Note: the PDK is modified. The flow below ran on ASAP7 with modified .lib files, in which the cells' delays, pin capacitances and power were randomly rescaled. The results are therefore not those of the original ASAP7. The other PDK files (.lef, .gds, wire RC) are unchanged.

[src/rtl/nibbler_sequencer.sv]
// nibbler_sequencer: multi-cycle FETCH/EXEC control sequencer for the Nibbler
// 4-bit CPU. Latches the opcode and holds the carry/zero flags. Decodes the
// 13-bit control word. Adds memory wait states with a timeout that leaves a
// sticky bus error, halt/resume, and a retired-instruction counter.
module nibbler_sequencer #(
  parameter int WAIT_MAX = 15,
  parameter int CNT_W    = 16
) (
  input  logic             clock,
  input  logic             reset,
  input  logic [3:0]       instr,
  input  logic             alu_c,
  input  logic             alu_z,
  input  logic             mem_ready,
  input  logic             halt_req,
  output logic [12:0]      control,
  output logic             phase,
  output logic             halted,
  output logic             bus_error,
  output logic             flag_c,
  output logic             flag_z,
  output logic [CNT_W-1:0] instr_count
);

  typedef enum logic [1:0] {
    ST_FETCH = 2'd0,
    ST_EXEC  = 2'd1,
    ST_HALT  = 2'd2
  } state_t;

  localparam logic [12:0] CW_FETCH  = 13'h1008;
  localparam logic [12:0] CW_JUMP   = 13'h0808;
  localparam logic [12:0] CW_IDLE   = 13'h0000;
  // incPC, loadPC, loadA, loadFlags and loadOut must not fire while stalled.
  localparam logic [12:0] COMMIT_MASK = 13'h1E01;
  localparam logic [7:0]  WAIT_LAST   = 8'(WAIT_MAX - 1);

  state_t      state;
  logic [3:0]  ir;
  logic [7:0]  wait_cnt;
  logic [12:0] decoded;
  logic        stall;
  logic        timeout;

  // Opcode decode; jump conditions read the flag register before any update.
  always_comb begin
    // NOTE: a default on every path keeps this block from inferring a latch.
    decoded = CW_FETCH;
    case (ir)
      4'h0: decoded = flag_c ? CW_JUMP : CW_FETCH;
      4'h1: decoded = flag_c ? CW_FETCH : CW_JUMP;
      4'h2: decoded = 13'h0242;
      4'h3: decoded = 13'h1260;
      4'h4: decoded = 13'h0682;
      4'h5: decoded = 13'h0684;
      4'h6: decoded = 13'h16A0;
      4'h7: decoded = 13'h1038;
      4'h8: decoded = flag_z ? CW_JUMP : CW_FETCH;
      4'h9: decoded = flag_z ? CW_FETCH : CW_JUMP;
      4'hA: decoded = 13'h06C2;
      4'hB: decoded = 13'h16E0;
      4'hC: decoded = CW_JUMP;
      4'hD: decoded = 13'h0009;
      4'hE: decoded = 13'h0702;
      4'hF: decoded = 13'h1720;
      default: decoded = CW_FETCH;
    endcase
  end

  // Memory opcodes are exactly those with csRAM set; they stall until ready.
  assign stall   = (state == ST_EXEC) && decoded[5] && !mem_ready;
  assign timeout = stall && (wait_cnt == WAIT_LAST);

  // Control word per state; mem_ready reaches control combinationally.
  always_comb begin
    control = CW_FETCH;
    case (state)
      ST_FETCH: control = CW_FETCH;
      ST_EXEC:  control = stall ? (decoded & ~COMMIT_MASK) : decoded;
      ST_HALT:  control = CW_IDLE;
      default:  control = CW_FETCH;
    endcase
  end

  assign phase  = (state == ST_EXEC);
  assign halted = (state == ST_HALT);

  // Sequencer state, instruction latch, flags, wait counter, error, retire count.
  always_ff @(posedge clock or posedge reset) begin
    if (reset) begin
      state       <= ST_FETCH;
      ir          <= 4'h0;
      flag_c      <= 1'b0;
      flag_z      <= 1'b0;
      wait_cnt    <= 8'd0;
      bus_error   <= 1'b0;
      instr_count <= '0;
    end else begin
      // NOTE: non-blocking assignments so every register sees pre-edge values.
      case (state)
        ST_FETCH: begin
          ir    <= instr;
          state <= ST_EXEC;
        end
        ST_EXEC: begin
          if (timeout) begin
            bus_error <= 1'b1;
            wait_cnt  <= 8'd0;
            state     <= ST_HALT;
          end else if (stall) begin
            wait_cnt <= wait_cnt + 8'd1;
          end else begin
            if (decoded[9]) begin
              flag_c <= alu_c;
              flag_z <= alu_z;
            end
            instr_count <= instr_count + CNT_W'(1);
            wait_cnt    <= 8'd0;
            state       <= halt_req ? ST_HALT : ST_FETCH;
          end
        end
        ST_HALT: begin
          if (!bus_error && !halt_req) state <= ST_FETCH;
        end
        default: state <= ST_FETCH;
      endcase
    end
  end

endmodule

[config.mk]
export PLATFORM = asap7
export DESIGN_NAME = nibbler_sequencer
export DESIGN_NICKNAME = d
export VERILOG_FILES = /design/src/rtl/nibbler_sequencer.sv
export SDC_FILE = /design/constraint.sdc
export NUM_CORES = 1
export LEC_CHECK = 0
export ABC_AREA = 0
export ABC_CLOCK_PERIOD_IN_PS = 180
export BC_NLDM_LIB_FILES = /design/modified/asap7sc7p5t_AO_RVT_FF_nldm_211120.lib /design/modified/asap7sc7p5t_INVBUF_RVT_FF_nldm_220122.lib /design/modified/asap7sc7p5t_OA_RVT_FF_nldm_211120.lib /design/modified/asap7sc7p5t_SIMPLE_RVT_FF_nldm_211120.lib /design/modified/asap7sc7p5t_SEQ_RVT_FF_nldm_220123.lib
export CAP_MARGIN = 30
export CORE_MARGIN = 1.2
export CORE_UTILIZATION = 42
export CORNER = BC
export CTS_BUF_LIST = BUFx8_ASAP7_75t_R
export DETAILED_ROUTE_END_ITERATION = 10
export DONT_BUFFER_PORTS = 1
export GPL_TIMING_DRIVEN = 0
export PLACE_DENSITY = 0.71
export SLEW_MARGIN = 20
export SYNTH_ARGS = -nofsm -noshare
export SYNTH_HDL_FRONTEND = slang
export SYNTH_SLANG_ARGS = --single-unit
[constraint.sdc]
# times in ps, capacitances in fF
create_clock -name clock -period 180 [get_ports clock]
set_input_delay 9 -clock clock [delete_from_list [all_inputs] [get_ports clock]]
set_output_delay 9 -clock clock [all_outputs]
set_load 2 [all_outputs]
[asap7_excerpts/config.mk]
# Some lines of asap7/config.mk
# A value set with ?= is a default, which the design's own settings replace.
export DONT_USE_CELLS          = *x1p*_ASAP7* *xp*_ASAP7*
export DONT_USE_CELLS          += SDF* ICG*
export MIN_ROUTING_LAYER       ?= M2
export MIN_CLK_ROUTING_LAYER   ?= M4
export MAX_ROUTING_LAYER       ?= M7
[asap7_excerpts/tech.lef]
# Some lines of asap7/lef/asap7_tech_1x_201209.lef
LAYER M2
  TYPE ROUTING ;
  DIRECTION HORIZONTAL ;
  WIDTH 0.018 ;
  PITCH 0.045 0.036 ;
END M2
LAYER M3
  TYPE ROUTING ;
  DIRECTION VERTICAL ;
  PITCH 0.036 ;
  WIDTH 0.018 ;
END M3
LAYER M4
  TYPE ROUTING ;
  DIRECTION HORIZONTAL ;
  PITCH 0.048 ;
  WIDTH 0.024 ;
END M4
LAYER M5
  TYPE ROUTING ;
  DIRECTION VERTICAL ;
  PITCH 0.048 ;
  WIDTH 0.024 ;
END M5
LAYER M6
  TYPE ROUTING ;
  DIRECTION HORIZONTAL ;
  PITCH 0.064 ;
  WIDTH 0.032 ;
END M6
LAYER M7
  TYPE ROUTING ;
  DIRECTION VERTICAL ;
  PITCH 0.064 ;
  WIDTH 0.032 ;
  TYPE ROUTING ;
  DIRECTION VERTICAL ;
END M7
# Some lines of asap7/lef/asap7sc7p5t_28_R_1x_220121a.lef
SITE asap7sc7p5t
  CLASS CORE ;
  SIZE 0.054 BY 0.270 ;
END asap7sc7p5t
[asap7_excerpts/setRC.tcl]
# Some lines of asap7/setRC.tcl
# Resistance in kohm and capacitance in fF, per um of wire. Final timing uses extracted values instead.
set_layer_rc -layer M2 -resistance 4.62311E-02 -capacitance 1.84542E-01
set_layer_rc -layer M3 -resistance 3.63251E-02 -capacitance 1.53955E-01
set_layer_rc -layer M4 -resistance 2.03083E-02 -capacitance 1.89434E-01
set_layer_rc -layer M5 -resistance 1.93005E-02 -capacitance 1.71593E-01
set_layer_rc -layer M6 -resistance 1.18619E-02 -capacitance 1.76146E-01
set_layer_rc -layer M7 -resistance 1.25311E-02 -capacitance 1.47030E-01
set_wire_rc -signal -resistance 3.23151E-02 -capacitance 1.73323E-01
set_wire_rc -clock -resistance 5.13971E-02 -capacitance 1.44549E-01
[asap7_excerpts/modified/cells.lib]
/* modified .lib: these are not the original PDK's values */
/* An excerpt, not the whole library; the values are the modified ones that the flow read. Cells:
   for some kinds of gate, the type with the most instances after synthesis of run 1. It also covers
   part of the worst setup path after synthesis of run 1. Delay tables are given for some arcs of
   that path, cut to the rows and columns near its slews and loads. Where several tables fit an
   arc's edges, the slowest sets its delay; tables that set no delay on this path are left out. The
   other tables are samples, cut to their first index points. All files have the units and
   conditions of the first. Other cells, attributes and tables are omitted. */
/* /design/modified/asap7sc7p5t_AO_RVT_FF_nldm_211120.lib (modified) */
library (asap7sc7p5t_AO_RVT_FF_nldm_211120) {
  delay_model : table_lookup;
  capacitive_load_unit (1,ff);
  leakage_power_unit : "1pW";
  time_unit : "1ps";
  voltage_unit : "1V";
  nom_voltage : 0.77;
  lu_table_template (delay_template_7x7_x1) {
    variable_1 : input_net_transition;
    variable_2 : total_output_net_capacitance;
  }
  cell (AO211x2_ASAP7_75t_R) {
    area : 0.23328;
    pin (Y) {
      direction : output;
      function : "(A1 * A2) + (B) + (C)";
      timing () {
        related_pin : "A1";
        timing_sense : positive_unate;
        timing_type : combinational;
        cell_rise (delay_template_7x7_x1) {
          index_1 ("20, 40");
          index_2 ("5.76, 11.52, 23.04");
          values ( \
            "43.4672, 54.4454, 75.3332", \
            "50.5039, 61.516, 82.3802" \
          );
        }
      }
    }
    pin (A1) {
      direction : input;
      capacitance : 1.32872;
    }
    pin (A2) {
      direction : input;
      capacitance : 1.25909;
    }
    pin (B) {
      direction : input;
      capacitance : 1.20203;
    }
    pin (C) {
      direction : input;
      capacitance : 1.25561;
    }
  }
  cell (AO21x1_ASAP7_75t_R) {
    area : 0.08748;
    leakage_power () {
      value : 118.102;
    }
    pin (Y) {
      direction : output;
      function : "(A1 * A2) + (B)";
    }
    pin (A1) {
      direction : input;
      capacitance : 0.824611;
    }
    pin (A2) {
      direction : input;
      capacitance : 0.84345;
    }
    pin (B) {
      direction : input;
      capacitance : 0.843836;
    }
  }
}
/* /design/modified/asap7sc7p5t_INVBUF_RVT_FF_nldm_220122.lib (modified) */
library (asap7sc7p5t_INVBUF_RVT_FF_nldm_211120) {
  lu_table_template (delay_template_7x7_x1) {
    variable_1 : input_net_transition;
    variable_2 : total_output_net_capacitance;
  }
  cell (BUFx2_ASAP7_75t_R) {
    area : 0.0729;
    leakage_power () {
      value : 154.822;
    }
    pin (Y) {
      direction : output;
      function : "A";
      timing () {
        related_pin : "A";
        timing_sense : positive_unate;
        timing_type : combinational;
        cell_rise (delay_template_7x7_x1) {
          index_1 ("5, 10, 20");
          index_2 ("1.44, 2.88, 5.76");
          values ( \
            "10.0097, 11.8137, 15.0126", \
            "11.2125, 13.0119, 16.2127", \
            "13.344, 15.1322, 18.3249" \
          );
        }
      }
    }
    pin (A) {
      direction : input;
      capacitance : 0.623205;
    }
  }
  cell (INVx1_ASAP7_75t_R) {
    area : 0.04374;
    leakage_power () {
      value : 57.4045;
    }
    pin (Y) {
      direction : output;
      function : "!A";
    }
    pin (A) {
      direction : input;
      capacitance : 0.635856;
    }
  }
  cell (INVx2_ASAP7_75t_R) {
    area : 0.05832;
    pin (Y) {
      direction : output;
      function : "!A";
      timing () {
        related_pin : "A";
        timing_sense : negative_unate;
        timing_type : combinational;
        cell_rise (delay_template_7x7_x1) {
          index_1 ("20, 40, 80");
          index_2 ("2.88, 5.76, 11.52");
          values ( \
            "14.9797, 21.0657, 31.2136", \
            "19.885, 28.1429, 40.3567", \
            "26.8184, 37.816, 54.3405" \
          );
        }
      }
    }
    pin (A) {
      direction : input;
      capacitance : 1.22802;
    }
  }
}
/* /design/modified/asap7sc7p5t_OA_RVT_FF_nldm_211120.lib (modified) */
library (asap7sc7p5t_OA_RVT_FF_nldm_211120) {
  lu_table_template (delay_template_7x7_x1) {
    variable_1 : input_net_transition;
    variable_2 : total_output_net_capacitance;
  }
  power_lut_template (power_template_7x7_x1) {
    variable_1 : input_transition_time;
    variable_2 : total_output_net_capacitance;
  }
  cell (OA21x2_ASAP7_75t_R) {
    area : 0.10206;
    leakage_power () {
      value : 282.959;
    }
    pin (Y) {
      direction : output;
      function : "(A1 * B) + (A2 * B)";
      timing () {
        related_pin : "A1";
        timing_sense : positive_unate;
        timing_type : combinational;
        cell_rise (delay_template_7x7_x1) {
          index_1 ("5, 10");
          index_2 ("1.44, 2.88, 5.76");
          values ( \
            "18.7783, 21.8166, 27.021", \
            "20.533, 23.572, 28.7723" \
          );
        }
      }
      internal_power () {
        related_pin : "B";
        when : "(!A1 * A2)";
        rise_power (power_template_7x7_x1) {
          index_1 ("5, 10, 20");
          index_2 ("1.44, 2.88");
          values ( \
            "0.254265, 0.266032", \
            "0.247356, 0.258342", \
            "0.241786, 0.249648" \
          );
        }
      }
    }
    pin (A1) {
      direction : input;
      capacitance : 0.723478;
    }
    pin (A2) {
      direction : input;
      capacitance : 0.758733;
    }
    pin (B) {
      direction : input;
      capacitance : 0.744496;
    }
  }
}
/* /design/modified/asap7sc7p5t_SIMPLE_RVT_FF_nldm_211120.lib (modified) */
library (asap7sc7p5t_SIMPLE_RVT_FF_nldm_250407) {
  lu_table_template (delay_template_7x7) {
    variable_1 : input_net_transition;
    variable_2 : total_output_net_capacitance;
  }
  power_lut_template (power_template_7x7) {
    variable_1 : input_transition_time;
    variable_2 : total_output_net_capacitance;
  }
  cell (AND3x1_ASAP7_75t_R) {
    area : 0.08748;
    cell_leakage_power : 126.385;
    leakage_power () {
      value : 126.385;
    }
    pin (Y) {
      direction : output;
      function : "(A * B * C)";
      timing () {
        related_pin : "A";
        timing_sense : positive_unate;
        timing_type : combinational;
        cell_rise (delay_template_7x7) {
          index_1 ("5, 10, 20");
          index_2 ("0.72, 1.44, 2.88");
          values ( \
            "11.8655, 13.7939, 17.0868", \
            "12.8114, 14.7291, 18.0169", \
            "14.6865, 16.6143, 19.9124" \
          );
        }
      }
    }
    pin (A) {
      direction : input;
      capacitance : 0.718654;
    }
    pin (B) {
      direction : input;
      capacitance : 0.673692;
    }
    pin (C) {
      direction : input;
      capacitance : 0.709959;
    }
  }
  cell (NAND2x1_ASAP7_75t_R) {
    area : 0.08748;
    cell_leakage_power : 183.287;
    leakage_power () {
      value : 183.287;
    }
    pin (Y) {
      direction : output;
      function : "(!A) + (!B)";
      timing () {
        related_pin : "A";
        timing_sense : negative_unate;
        timing_type : combinational;
        cell_rise (delay_template_7x7) {
          index_1 ("5, 10");
          index_2 ("0.72, 1.44, 2.88");
          values ( \
            "6.97945, 8.78148, 12.2844", \
            "8.45458, 10.2674, 13.7941" \
          );
        }
      }
    }
    pin (A) {
      direction : input;
      capacitance : 1.48899;
    }
    pin (B) {
      direction : input;
      capacitance : 1.49116;
    }
  }
  cell (NOR2x1_ASAP7_75t_R) {
    area : 0.08748;
    cell_leakage_power : 118.811;
    leakage_power () {
      value : 118.811;
    }
    pin (Y) {
      direction : output;
      function : "(!A * !B)";
      timing () {
        related_pin : "A";
        timing_sense : negative_unate;
        timing_type : combinational;
        cell_rise (delay_template_7x7) {
          index_1 ("5, 10, 20");
          index_2 ("0.72, 1.44");
          values ( \
            "7.34494, 9.38989", \
            "8.66425, 10.7745", \
            "10.3639, 12.8799" \
          );
        }
      }
    }
    pin (A) {
      direction : input;
      capacitance : 1.5579;
    }
    pin (B) {
      direction : input;
      capacitance : 1.57899;
    }
  }
  cell (OR4x1_ASAP7_75t_R) {
    area : 0.10206;
    cell_leakage_power : 160.482;
    leakage_power () {
      value : 160.482;
    }
    pin (Y) {
      direction : output;
      function : "(A) + (B) + (C) + (D)";
    }
    pin (A) {
      direction : input;
      capacitance : 0.617514;
    }
    pin (B) {
      direction : input;
      capacitance : 0.576826;
    }
    pin (C) {
      direction : input;
      capacitance : 0.575594;
    }
    pin (D) {
      direction : input;
      capacitance : 0.592616;
    }
  }
  cell (OR5x1_ASAP7_75t_R) {
    area : 0.11664;
    pin (Y) {
      direction : output;
      function : "(A) + (B) + (C) + (D) + (E)";
      timing () {
        related_pin : "D";
        timing_sense : positive_unate;
        timing_type : combinational;
        cell_rise (delay_template_7x7) {
          index_1 ("20, 40");
          index_2 ("1.44, 2.88, 5.76");
          values ( \
            "16.9338, 20.2181, 26.4226", \
            "20.472, 23.7544, 29.9824" \
          );
        }
      }
    }
    pin (A) {
      direction : input;
      capacitance : 0.5333;
    }
    pin (B) {
      direction : input;
      capacitance : 0.491129;
    }
    pin (C) {
      direction : input;
      capacitance : 0.489246;
    }
    pin (D) {
      direction : input;
      capacitance : 0.489627;
    }
    pin (E) {
      direction : input;
      capacitance : 0.52795;
    }
  }
  cell (TIEHIx1_ASAP7_75t_R) {
    area : 0.04374;
    cell_leakage_power : 1.427;
    leakage_power () {
      value : 1.427;
    }
    pin (H) {
      direction : output;
      function : "1";
    }
  }
  cell (XNOR2x1_ASAP7_75t_R) {
    area : 0.17496;
    pin (Y) {
      direction : output;
      function : "(A * B) + (!A * !B)";
      timing () {
        related_pin : "B";
        timing_sense : positive_unate;
        timing_type : combinational;
        when : "A";
        cell_rise (delay_template_7x7) {
          index_1 ("10, 20, 40");
          index_2 ("0.72, 1.44");
          values ( \
            "12.3505, 13.5182", \
            "13.7453, 14.9254", \
            "15.811, 17.0136" \
          );
        }
      }
    }
    pin (A) {
      direction : input;
      capacitance : 2.0679;
    }
    pin (B) {
      direction : input;
      capacitance : 2.09007;
    }
  }
  cell (XNOR2x2_ASAP7_75t_R) {
    area : 0.16038;
    cell_leakage_power : 334.972;
    leakage_power () {
      value : 334.972;
    }
    pin (Y) {
      direction : output;
      function : "(A * B) + (!A * !B)";
      internal_power () {
        related_pin : "B";
        rise_power (power_template_7x7) {
          index_1 ("5, 10, 20");
          index_2 ("1.44, 2.88, 5.76");
          values ( \
            "0.973758, 0.989125, 1.00217", \
            "0.964455, 0.978903, 0.992742", \
            "0.958816, 0.973552, 0.987521" \
          );
        }
      }
    }
    pin (A) {
      direction : input;
      capacitance : 1.33116;
    }
    pin (B) {
      direction : input;
      capacitance : 1.24764;
    }
  }
}
/* /design/modified/asap7sc7p5t_SEQ_RVT_FF_nldm_220123.lib (modified) */
library (asap7sc7p5t_SEQ_RVT_FF_nldm_220123) {
  lu_table_template (delay_template_7x7) {
    variable_1 : input_net_transition;
    variable_2 : total_output_net_capacitance;
  }
  power_lut_template (passive_power_template_7x1) {
    variable_1 : input_transition_time;
  }
  cell (DFFASRHQNx1_ASAP7_75t_R) {
    area : 0.37908;
    leakage_power () {
      value : 326.047;
    }
    pin (QN) {
      direction : output;
      function : "IQN";
      timing () {
        related_pin : "CLK";
        timing_sense : non_unate;
        timing_type : rising_edge;
        cell_fall (delay_template_7x7) {
          index_1 ("5, 10");
          index_2 ("1.44, 2.88, 5.76");
          values ( \
            "46.5068, 53.7701, 64.8484", \
            "48.2746, 55.5387, 66.6136" \
          );
        }
      }
    }
    pin (CLK) {
      direction : input;
      capacitance : 0.679255;
      internal_power () {
        when : "(!D * !RESETN * !SETN * !QN)";
        rise_power (passive_power_template_7x1) {
          index_1 ("5, 10, 20");
          values ( \
            "0.32112, 0.316474, 0.311973" \
          );
        }
      }
    }
    pin (D) {
      direction : input;
      capacitance : 0.841629;
    }
    pin (RESETN) {
      direction : input;
      capacitance : 1.08393;
    }
    pin (SETN) {
      direction : input;
      capacitance : 1.57202;
    }
    ff (IQN,IQNN) {
      clear : "!SETN";
      clocked_on : "CLK";
      next_state : "!D";
      preset : "!RESETN";
    }
  }
}
# results with the modified .lib
# ---- The excerpt's cells in the synthesized netlist of run 1
# lib_cell count total_area_um2
set synth_cell_usage {}
lappend synth_cell_usage {INVx1 35 1.531}
lappend synth_cell_usage {DFFASRHQNx1 33 12.510}
lappend synth_cell_usage {OA21x2 18 1.837}
lappend synth_cell_usage {XNOR2x2 14 2.245}
lappend synth_cell_usage {NOR2x1 12 1.050}
lappend synth_cell_usage {AND3x1 11 0.962}
lappend synth_cell_usage {OR4x1 9 0.919}
lappend synth_cell_usage {NAND2x1 9 0.787}
lappend synth_cell_usage {BUFx2 8 0.583}
lappend synth_cell_usage {AO21x1 7 0.612}
lappend synth_cell_usage {OR5x1 5 0.583}
lappend synth_cell_usage {XNOR2x1 3 0.525}
lappend synth_cell_usage {INVx2 2 0.117}
lappend synth_cell_usage {AO211x2 1 0.233}
lappend synth_cell_usage {TIEHIx1 1 0.044}
lappend synth_cell_usage {{other types (19)} 46 4.972}
lappend synth_cell_usage {total 214 29.510}

# ---- Worst setup path after synthesis of run 1, arc by arc
# Ideal clock, no wire load.
dict set report synth_path_start {
  path_kind {register to register}
  launch_clk_at_ps 0.0
}
# lib_cell arc edge_in_out in_slew_ps output_load_fF cell_delay_ps out_arrival_ps
set synth_arcs {}
lappend synth_arcs {DFFASRHQNx1 {CLK to QN} {rise to fall} 0.0 2.43 49.7 49.7}
lappend synth_arcs {INVx2 {A to Y} {fall to rise} 28.1 2.96 17.2 66.9}
lappend synth_arcs {AO21x2 {A2 to Y} {rise to rise} 20.7 5.01 33.8 100.7}
lappend synth_arcs {AO211x2 {A1 to Y} {rise to rise} 25.6 7.06 47.9 148.6}
lappend synth_arcs {OR5x1 {D to Y} {rise to rise} 34.9 2.07 21.0 169.6}
lappend synth_arcs {XNOR2x1 {B to Y} {rise to rise} 12.7 0.84 12.9 182.5}
dict set report synth_path_end {
  t_arrival_ps 182.5
  t_required_ps 162.4
  setup_slack_ps -20.1
}

# results with the modified .lib
==> results of run 1 <==
==> cells in the final DEF (no fill, tap or decap), drive strengths merged <==
| master | count |
|---|---|
| AND2 | 6 |
| AND3 | 11 |
| AND4 | 7 |
| AND5 | 1 |
| AO21 | 9 |
| AO211 | 1 |
| AO221 | 1 |
| AOI21 | 1 |
| AOI211 | 1 |
| BUF | 60 |
| DFFASRHQN | 33 |
| INV | 41 |
| NAND2 | 9 |
| NOR2 | 12 |
| NOR3 | 1 |
| OA21 | 18 |
| OA211 | 4 |
| OA22 | 1 |
| OAI21 | 5 |
| OAI22 | 1 |
| OR2 | 4 |
| OR3 | 6 |
| OR4 | 9 |
| OR5 | 5 |
| TIEHI | 33 |
| XNOR2 | 17 |
| XOR2 | 1 |
==> per-stage QoR <==
stage                     power [uW]  instance area [sq um]  worst slack [ps]
after floorplan                 1204                  31.01            -19.02
after global placement          1278                  32.76            -26.61
after detailed placement        1285                  33.04            -27.40
after CTS                       1797                  38.90            -45.61
after global routing            1882                  39.23            -46.63
final                           1820                  39.23            -43.12
==> power breakdown <==
group / internal, uW / switching, uW / leakage [uW]
clock: 108 / 127 / 0.00158
combinational: 570 / 599 / 0.0353
sequential: 332 / 83.7 / 0.00651
total: 1010 / 810 / 0.0434
==> cell usage after synthesis <==
library cell | count | area [sq um]
OR2x2 | 4 | 0.3499
AOI211x1 | 1 | 0.1750
BUFx6f | 1 | 0.1458
AO221x1 | 1 | 0.1458
AO21x2 | 2 | 0.2041
BUFx4f | 1 | 0.1166
DFFASRHQNx1 | 33 | 12.51
OA211x2 | 4 | 0.4666
XNOR2x1 | 3 | 0.5249
OAI21x1 | 5 | 0.5832
INVx5 | 1 | 0.1021
TIEHIx1 | 1 | 0.04374
AND5x1 | 1 | 0.1166
NOR3x1 | 1 | 0.1604
OA22x2 | 1 | 0.1458
OR4x1 | 9 | 0.9185
OAI22x1 | 1 | 0.1458
AOI21x1 | 1 | 0.1166
AO21x1 | 7 | 0.6124
OR5x1 | 5 | 0.5832
BUFx2 | 8 | 0.5832
INVx2 | 2 | 0.1166
AO211x2 | 1 | 0.2333
XNOR2x2 | 14 | 2.245
AND2x2 | 6 | 0.5249
AND4x1 | 7 | 0.7144
OA21x2 | 18 | 1.837
AND3x1 | 11 | 0.9623
NOR2x1 | 12 | 1.050
INVx3 | 1 | 0.07290
OR3x1 | 6 | 0.5249
NAND2x1 | 9 | 0.7873
XOR2x2 | 1 | 0.1604
INVx1 | 35 | 1.531
==> cell type report <==
cell class	count	area [sq um]	share of cell area, %
Buffer	10	1.108	2.824
Tap cell	60	1.750	4.459
Tie cell	33	1.443	3.679
Timing Repair Buffer	45	4.753	12.11
Inverter	39	1.910	4.868
Clock inverter	2	0.1750	0.4459
Multi-Input combinational cell	131	14.71	37.50
Clock buffer	5	0.8748	2.230
Sequential cell	33	12.51	31.88
==> worst paths after layout <==
path	from	end	slack, ps	cells past startpoint
worst max-delay path	ir[0]	control[12]	-43	5
worst max register to register	ir[0]	instr_count[13]	-33	7
worst min register to register	bus_error	bus_error	46	1
worst min-delay path	instr[0]	ir[0]	2	3
max in group asynchronous	reset	state[0]	145	5
min in group asynchronous	reset	instr_count[12]	6	5
==> what timing repair did <==
item | in CTS | in global routing
setup buffers | 25 | 6
pin swaps | 18 | 9
endpoints found under the hold margin | 21 | 1
gates resized for setup | 36 | 10
cloned | 1 | 0
hold buffers | 15 | 1
endpoints found under the setup margin | 40 | 39
==> critical path, delay by kind of cell, from the launching register on <==
kind | cells | cell delay, ps
buffers and inverters | 1 | 12
AO/OA/AOI/OAI | 3 | 93
flip-flops | 1 | 56
AND/OR/NAND/NOR | 1 | 23
==> layer usage <==
metal / global-route usage, % / routed length, microns
M6: 0 / 0
M5: 2.462 / 33
M7: 0 / 0
M2: 14.24 / 209
M3: 14.29 / 312
M4: 2.799 / 68
==> flip-flops by register name, summed over array words and instances (netlist names) <==
signal and flops:
wait_cnt 8, instr_count 16, ir 4, flag_z 1
state 2, bus_error 1, flag_c 1
==> cells by family (layout without fill, tap and decap cells) <==
family,after synthesis,in the layout,share of synthesized area [%]
compound gates,42,42,15.81
other cells,1,33,0.1482
xor+xnor,18,18,9.931
flops,33,33,42.39
buf+inv,49,101,9.042
simple gates,71,71,22.68
==> results_dict.tcl, run 1 <==
set metrics [dict create \
    status "finished, violations left" \
    violations "negative setup slack" \
    drt-pass1-iter-count 2 \
    h-tree-depth 2 \
    ys_ff_latch 33 \
    rsz0062_at_grt "true" \
    cts.sinks 33 \
    synth-warning-count 1 \
    n_antenna_cell 0 \
    post_drt_wl_per_cell_microns 1.746 \
    max_cap_viol_count 0 \
    syn_area_sq_um 29.51 \
    cts_made_buffers 5 \
    nets 308 \
    utilization_pct 58.25 \
    drc 0 \
    fin_skew_ps 2.133 \
    fillers 331 \
    fp.dieW_microns 10.78 \
    place_hpwl_microns 424.5 \
    grt_max_degree 19 \
    ioPinCount 44 \
    cts_tree "done" \
    initial_core_util_pct 43.81 \
    ant_nets 0 \
    clockBufferDepth 2 \
    via_per_inst 6.310 \
    syn_area_per_cell_sq_um 0.1379 \
    timing.final.ws_setup_ps -43.12 \
    p_leak_uw 0.04336 \
    hold_viol 0 \
    coreArea_sq_um 67.36 \
    crit_top_cell "OA211x2" \
    die-height_microns 10.78 \
    fin_crit_sh_pct 124.0 \
    setup-tns-final_ps -684.4 \
    cpPeakStageDelay_ps 56 \
    slowest_stage "DFFASRHQNx1" \
    netlist_instances 214 \
    path_max_fanout 3 \
    worst_hold_path_type "input pin to register" \
    whs_ps 2.172 \
    cp-start-kind "register" \
    drv_slew 0 \
    grt_pass1_vias 2123 \
    grt_pass1_wl_mm 1.023 \
    critPathArrivalTime_ps 214 \
    gp_congestion 0.5289 \
    dieArea_sq_um 116.3 \
    critPathCaptureType "primary output" \
    overflow 0 \
    ys_seq_area_share_pct 42.39 \
    worstMarginPinSlew_ps 61.75 \
    dpl.cell_count 307 \
    io_buffers 0 \
    crit_chain "INVx3 > AO21x2 > OA211x2 > OR5x1 > OA211x2" \
    slew_headroom_pct 80.70 \
    routed_wirelength_microns 625 \
    syn_to_final_growth_pct 32.95 \
    groute.usage.overall_pct 6.941 \
    fin_crit_ps 223.1 \
    setup_violations 34 \
    dr.first_iter.drc_count 59 \
    worst-setup-path-type "register to primary output" \
    cellPowerDensity_nw_per_um2 46390 \
    path_clk_slew_ps 11 \
    ctsRootBufferMaster "BUFx8" \
    crit_required_ps 171 \
    num_rows 30 \
    ys_types 34 \
    clock.fmax_mhz 4482 \
    vdd_drop_max_v 0.009327 \
    post_layout_nonfiller_instances 358 \
    drive_gt1_share_pct 42.62 \
    route.vias.total 2259 \
    worstSkewPairLatency_ps 29 \
]
Note: power is estimated with default switching activity, not from simulation.
==> run 2, diff against run 1 <==
ABC_CLOCK_PERIOD_IN_PS = 265   (was 180)
CORE_MARGIN = default   (was 1.2)
CTS_BUF_LIST = BUFx4_ASAP7_75t_R BUFx8_ASAP7_75t_R BUFx16f_ASAP7_75t_R   (was BUFx8_ASAP7_75t_R)
PLACE_DENSITY = 0.69   (was 0.71)
clock period = 265 ps   (was 180 ps; I/O delays follow)
# results with the modified .lib
==> results_dict.tcl, run 2 (same netlist as run 1, synthesis figures left out) <==
set metrics [dict create \
    path_clk_slew_ps 16 \
    route.vias.total 2122 \
    max_cap_viol_count 0 \
    clock.fmax_mhz 4026 \
    drive_gt1_share_pct 34.31 \
    regArea_sq_um 12.51 \
    overflow 0 \
    h-tree-depth 2 \
    clockBufferDepth 2 \
    largest_reg_flops 16 \
    p_leak_uw 0.03591 \
    grt_pass1_wl_microns 907 \
    cts_setup_buffers 0 \
    cts_tree "done" \
    ant_nets 0 \
    initial_core_util_pct 43.81 \
    drv_slew 0 \
    num_rows 30 \
    nets 283 \
    timing.final.ws_setup_ps 16.62 \
    place_hpwl_microns 425.1 \
    final_cell_mix "34 x INVx1, 33 x DFFASRHQNx1, 33 x TIEHIx1" \
    grt_pass1_vias 1920 \
    hold_viol 0 \
    dieArea_sq_um 107.8 \
    fin_crit_ps 248.4 \
    place_ws_ps 53.05 \
    timing.rr.start "ir[0]" \
    wl_m2_microns 195 \
    drt-pass1-iter-count 2 \
    cts_made_buffers 5 \
    worst_hold_path_type "input pin to register" \
    slew_headroom_pct 79.52 \
    regMostFlops "instr_count" \
    fp.dieW_microns 10.38 \
    coreArea_sq_um 67.36 \
    worstSkewPairLatency_ps 34 \
    final_common_cell "INVx1" \
    critPathArrivalTime_ps 235 \
    die-height_microns 10.38 \
    clkPwrFrac_pct 15.7 \
    internal-power_uw 551.9 \
    comb_power_share_pct 56.6 \
    syn_to_final_growth_pct 20.80 \
    grt_max_degree 21 \
    worstMarginPinSlew_ps 65.55 \
    rsz0062_at_grt "false" \
    worst-setup-path-type "register to primary output" \
    cellPowerDensity_nw_per_um2 29260 \
    fillers 394 \
    via_per_inst 6.353 \
    gp_congestion 0.5214 \
    wl_m4_microns 49 \
    ctsRootBufferMaster "BUFx4" \
    status "completed" \
    post_drt_wl_per_cell_microns 1.659 \
    groute.usage.overall_pct 6.459 \
    seq_power_share_pct 27.7 \
    switchingPower_uw 491.2 \
    n_antenna_cell 0 \
    vdd_drop_max_v 0.005849 \
    cts.sinks 33 \
    dr.first_iter.drc_count 60 \
    critPathCaptureType "primary output" \
    hp-start "instr[0]" \
    setup-tns-final_ps 0 \
    io_buffers 0 \
    crit_required_ps 252 \
    routed_wirelength_microns 554 \
    swShare_pct 47.09 \
    path_max_fanout 10 \
    drc 0 \
    setup_violations 0 \
    fin_crit_sh_pct 93.73 \
    fin_skew_ps 2.397 \
    m3_length_microns 283 \
    cp-start-kind "register" \
    multi_input_area_sq_um 14.29 \
    reg.largest.list "instr_count: 16 flops, wait_cnt: 8 flops, ir: 4 flops" \
    ioPinCount 44 \
    critPathLaunch "ir[0]" \
]
run 2: final cells by class:
| cell class | instances | area share (%) |
|---|---|---|
| Buffer | 10 | 2.372 |
| Clock buffer | 6 | 2.331 |
| Clock inverter | 2 | 1.227 |
| Inverter | 39 | 5.153 |
| Multi-Input combinational cell | 131 | 40.08 |
| Sequential cell | 33 | 35.09 |
| Tap cell | 60 | 4.908 |
| Tie cell | 33 | 4.049 |
| Timing Repair Buffer | 20 | 4.785 |
run 2: per-layer routing:
layer  global-route usage (%)  part of all wire (%)  vias up
M1                          -                     -      790
M2                      13.17                    35     1163
M3                      13.79                    51      132
M4                      2.603                   8.8       37
M5                      1.741                   4.5        0
M6                          0                     0        0
M7                          0                     0        -
run 2: final timing paths:
path / endpoint / slack (ps) / cells past startpoint
max: control[10] / 17 / 6
min: ir[0] / 0.8 / 3
max reg2reg: instr_count[3] / 50 / 6
min reg2reg: bus_error / 46 / 1
max in group asynchronous: state[1] / 234 / 5
min in group asynchronous: instr_count[6] / 5 / 5
run 2: what timing repair did:
action,4_1_cts,5_1_grt
gates resized for setup,0,0
hold endpoints to repair,20,2
hold buffers,17,2
run 2: power by group through the flow:
stage                     combinational (uW)  sequential (uW)  clock, uW
after CTS                                593              289        166
final                                    591              289        163
after global placement                   569              294          0
after detailed placement                 572              294          0
after global routing                     618              293        170
after floorplan                          524              287          0
run 2: metrics by stage:
stage	instances	hold WS [ps]	power, uW	util, %	area (sq um)
after detailed placement	307	16.48	865.3	48.98	32.99
after global placement	306	20.17	862.9	48.48	32.66
final	334	0.7796	1043	52.92	35.65
after floorplan	246	20.01	811.1	-	30.91
after CTS	332	0.07426	1048	52.71	35.50
after global routing	334	0.09329	1081	52.92	35.65
run 2: worst max-delay path: stages, from the launching register on:
cell         delay [ps]
DFFASRHQNx1          63
INVx3                14
AO21x2               38
NAND2x1              26
BUFx2                22
AND2x2               15
OA21x2               22
==> run 3, diff against run 2 <==
REMOVE_ABC_BUFFERS = 1   (was default)
# results with the modified .lib
==> results_dict.tcl, run 3 (same netlist as run 1, synthesis figures left out) <==
set metrics [dict create \
    gp_congestion 0.5674 \
    slowest_stage "DFFASRHQNx1" \
    clockBufferDepth 2 \
    m3_length_microns 265 \
    post_drt_wl_per_cell_microns 1.689 \
    fin_crit_sh_pct 92.95 \
    path_clk_slew_ps 15 \
    wl_m4_microns 62 \
    coreArea_sq_um 67.36 \
    h-tree-depth 2 \
    die-height_microns 10.38 \
    largest_reg_flops 16 \
    fp.dieW_microns 10.38 \
    vdd_drop_max_v 0.005356 \
    seq_power_share_pct 29.4 \
    power_uw 1005 \
    wl_m2_microns 207 \
    io_buffers 0 \
    num_rows 30 \
    ant_nets 0 \
    swShare_pct 48.12 \
    reg.largest.list "instr_count: 16 flops, wait_cnt: 8 flops, ir: 4 flops" \
    r2r_cells 6 \
    cp_top_family "flip-flops" \
    cp_num_cells 5 \
    drc 0 \
    cts.sinks 33 \
    dieArea_sq_um 107.8 \
    worstSkewPairLatency_ps 33 \
    initial_core_util_pct 43.81 \
    grt_max_degree 23 \
    hold_viol 0 \
    max_cap_viol_count 0 \
    cts_tree "done" \
    critPathCaptureType "primary output" \
    r2r_end "wait_cnt[3]" \
    fin_area_sq_um 34.69 \
    crit_chain "INVx2 > NAND2x2 > INVx4 > AND2x2 > OA21x2" \
    clock.fmax_mhz 4060 \
    ioPinCount 44 \
    routed_wirelength_microns 554 \
    status "completed" \
    cp-start-kind "register" \
    place_area_sq_um 32.09 \
    rsz0062_at_grt "false" \
    via_per_inst 6.305 \
    ff2ff_setup_slack_ps 33 \
    p_leak_uw 0.03480 \
    groute.usage.overall_pct 6.367 \
    path_max_fanout 22 \
    switchingPower_uw 483.6 \
    drt-pass1-iter-count 2 \
    final_cell_mix "33 x DFFASRHQNx1, 33 x TIEHIx1, 32 x INVx1" \
    critPathArrivalTime_ps 233 \
    nets 277 \
    syn_to_final_growth_pct 17.54 \
    overflow 0 \
    slew_headroom_pct 76.51 \
    fin_crit_ps 246.3 \
    fillers 366 \
    grt_pass1_vias 1944 \
    route.vias.total 2068 \
    setup_violations 0 \
    grt_pass1_wl_microns 896 \
    cts_made_buffers 5 \
    n_antenna_cell 0 \
    worst-setup-path-type "register to primary output" \
    critPathLaunch "state[0]" \
    worst_hold_path_type "input pin to register" \
    place_hpwl_microns 395.4 \
    crit_required_ps 252 \
    regMostFlops "instr_count" \
    clkPwrFrac_pct 11.9 \
    ctsRootBufferMaster "BUFx4" \
    crit_buf_inv 2 \
    utilization_pct 51.49 \
    cpPeakStageDelay_ps 69 \
    endpoint "control[10]" \
    cellPowerDensity_nw_per_um2 28970 \
    comb_power_share_pct 58.7 \
    dr.first_iter.drc_count 26 \
    fin_skew_ps 2.348 \
    timing.rr.start "state[0]" \
    drv_slew 0 \
    internal-power_uw 521.2 \
    worstMarginPinSlew_ps 75.18 \
    drive_gt1_share_pct 33.96 \
]
## run 3: changes by cell type in the layout (fill, tap and decap cells not counted), sizes merged
cell	previous run	this run
CKINVDC	1	0
BUF	36	29
INV	40	42
## run 3: worst min path at each step
| stage | slack [ps] | start | endpoint | depth (start not counted) |
|---|---|---|---|---|
| finish | 1 | halt_req | state[1] | 2 |
| CTS | 1 | halt_req | state[1] | 2 |
| detailed placement | 20 | reset | instr_count[10] | 1 |
| global route | 0.9 | halt_req | state[1] | 2 |
| floorplan | 20 | instr[0] | ir[0] | 1 |
| global placement | 20 | instr[0] | ir[0] | 1 |
## run 3: cell type report
type | count | area (sq um) | share of cell area [%]
clock inverter | 3 | 0.1895 | 0.5464
sequential | 33 | 12.51 | 36.07
clock buffer | 5 | 0.5103 | 1.471
inverter | 39 | 1.895 | 5.464
tap | 60 | 1.750 | 5.044
timing repair buffer | 24 | 2.041 | 5.885
multi-input combinational | 131 | 14.35 | 41.36
tie | 33 | 1.443 | 4.161
## run 3: what timing repair did
| action | 4_1_cts | 5_1_grt |
|---|---|---|
| setup buffers | 7 | 0 |
| gates cloned | 0 | 0 |
| pin swaps | 0 | 0 |
| hold buffers | 16 | 0 |
| endpoints found under the setup margin | 24 | 1 |
| resized for setup | 4 | 1 |
| hold endpoints to repair | 21 | 0 |
## run 3: per-stage QoR
step           setup TNS, ps  cells  setup slack [ps]  hold slack (ps)
2_1_floorplan         -6.769    236            -6.769            20.01
3_3_place_gp          -541.4    296            -44.28            20.13
3_5_place_dp          -572.8    297            -45.97            20.22
4_1_cts                    0    328             6.407            1.179
5_1_grt                    0    328             9.232           0.8536
6_report                   0    328             18.69            1.393
## run 3: power groups by stage
stage                     Clock [uW]  Combinational [uW]  Sequential, uW
after floorplan                    0                 456             332
after global placement             0                 495             346
after detailed placement           0                 499             345
after CTS                        122                 590             294
after global routing             126                 615             299
final                            120                 590             295
## run 3: metal layers
layer	up-vias	part of all wire [%]	global-route usage, %
M7	-	0	0
M6	0	0	0
M5	0	3.2	1.741
M4	21	11	3.644
M3	116	48	12.33
M2	1152	37	13.47
M1	779	-	-
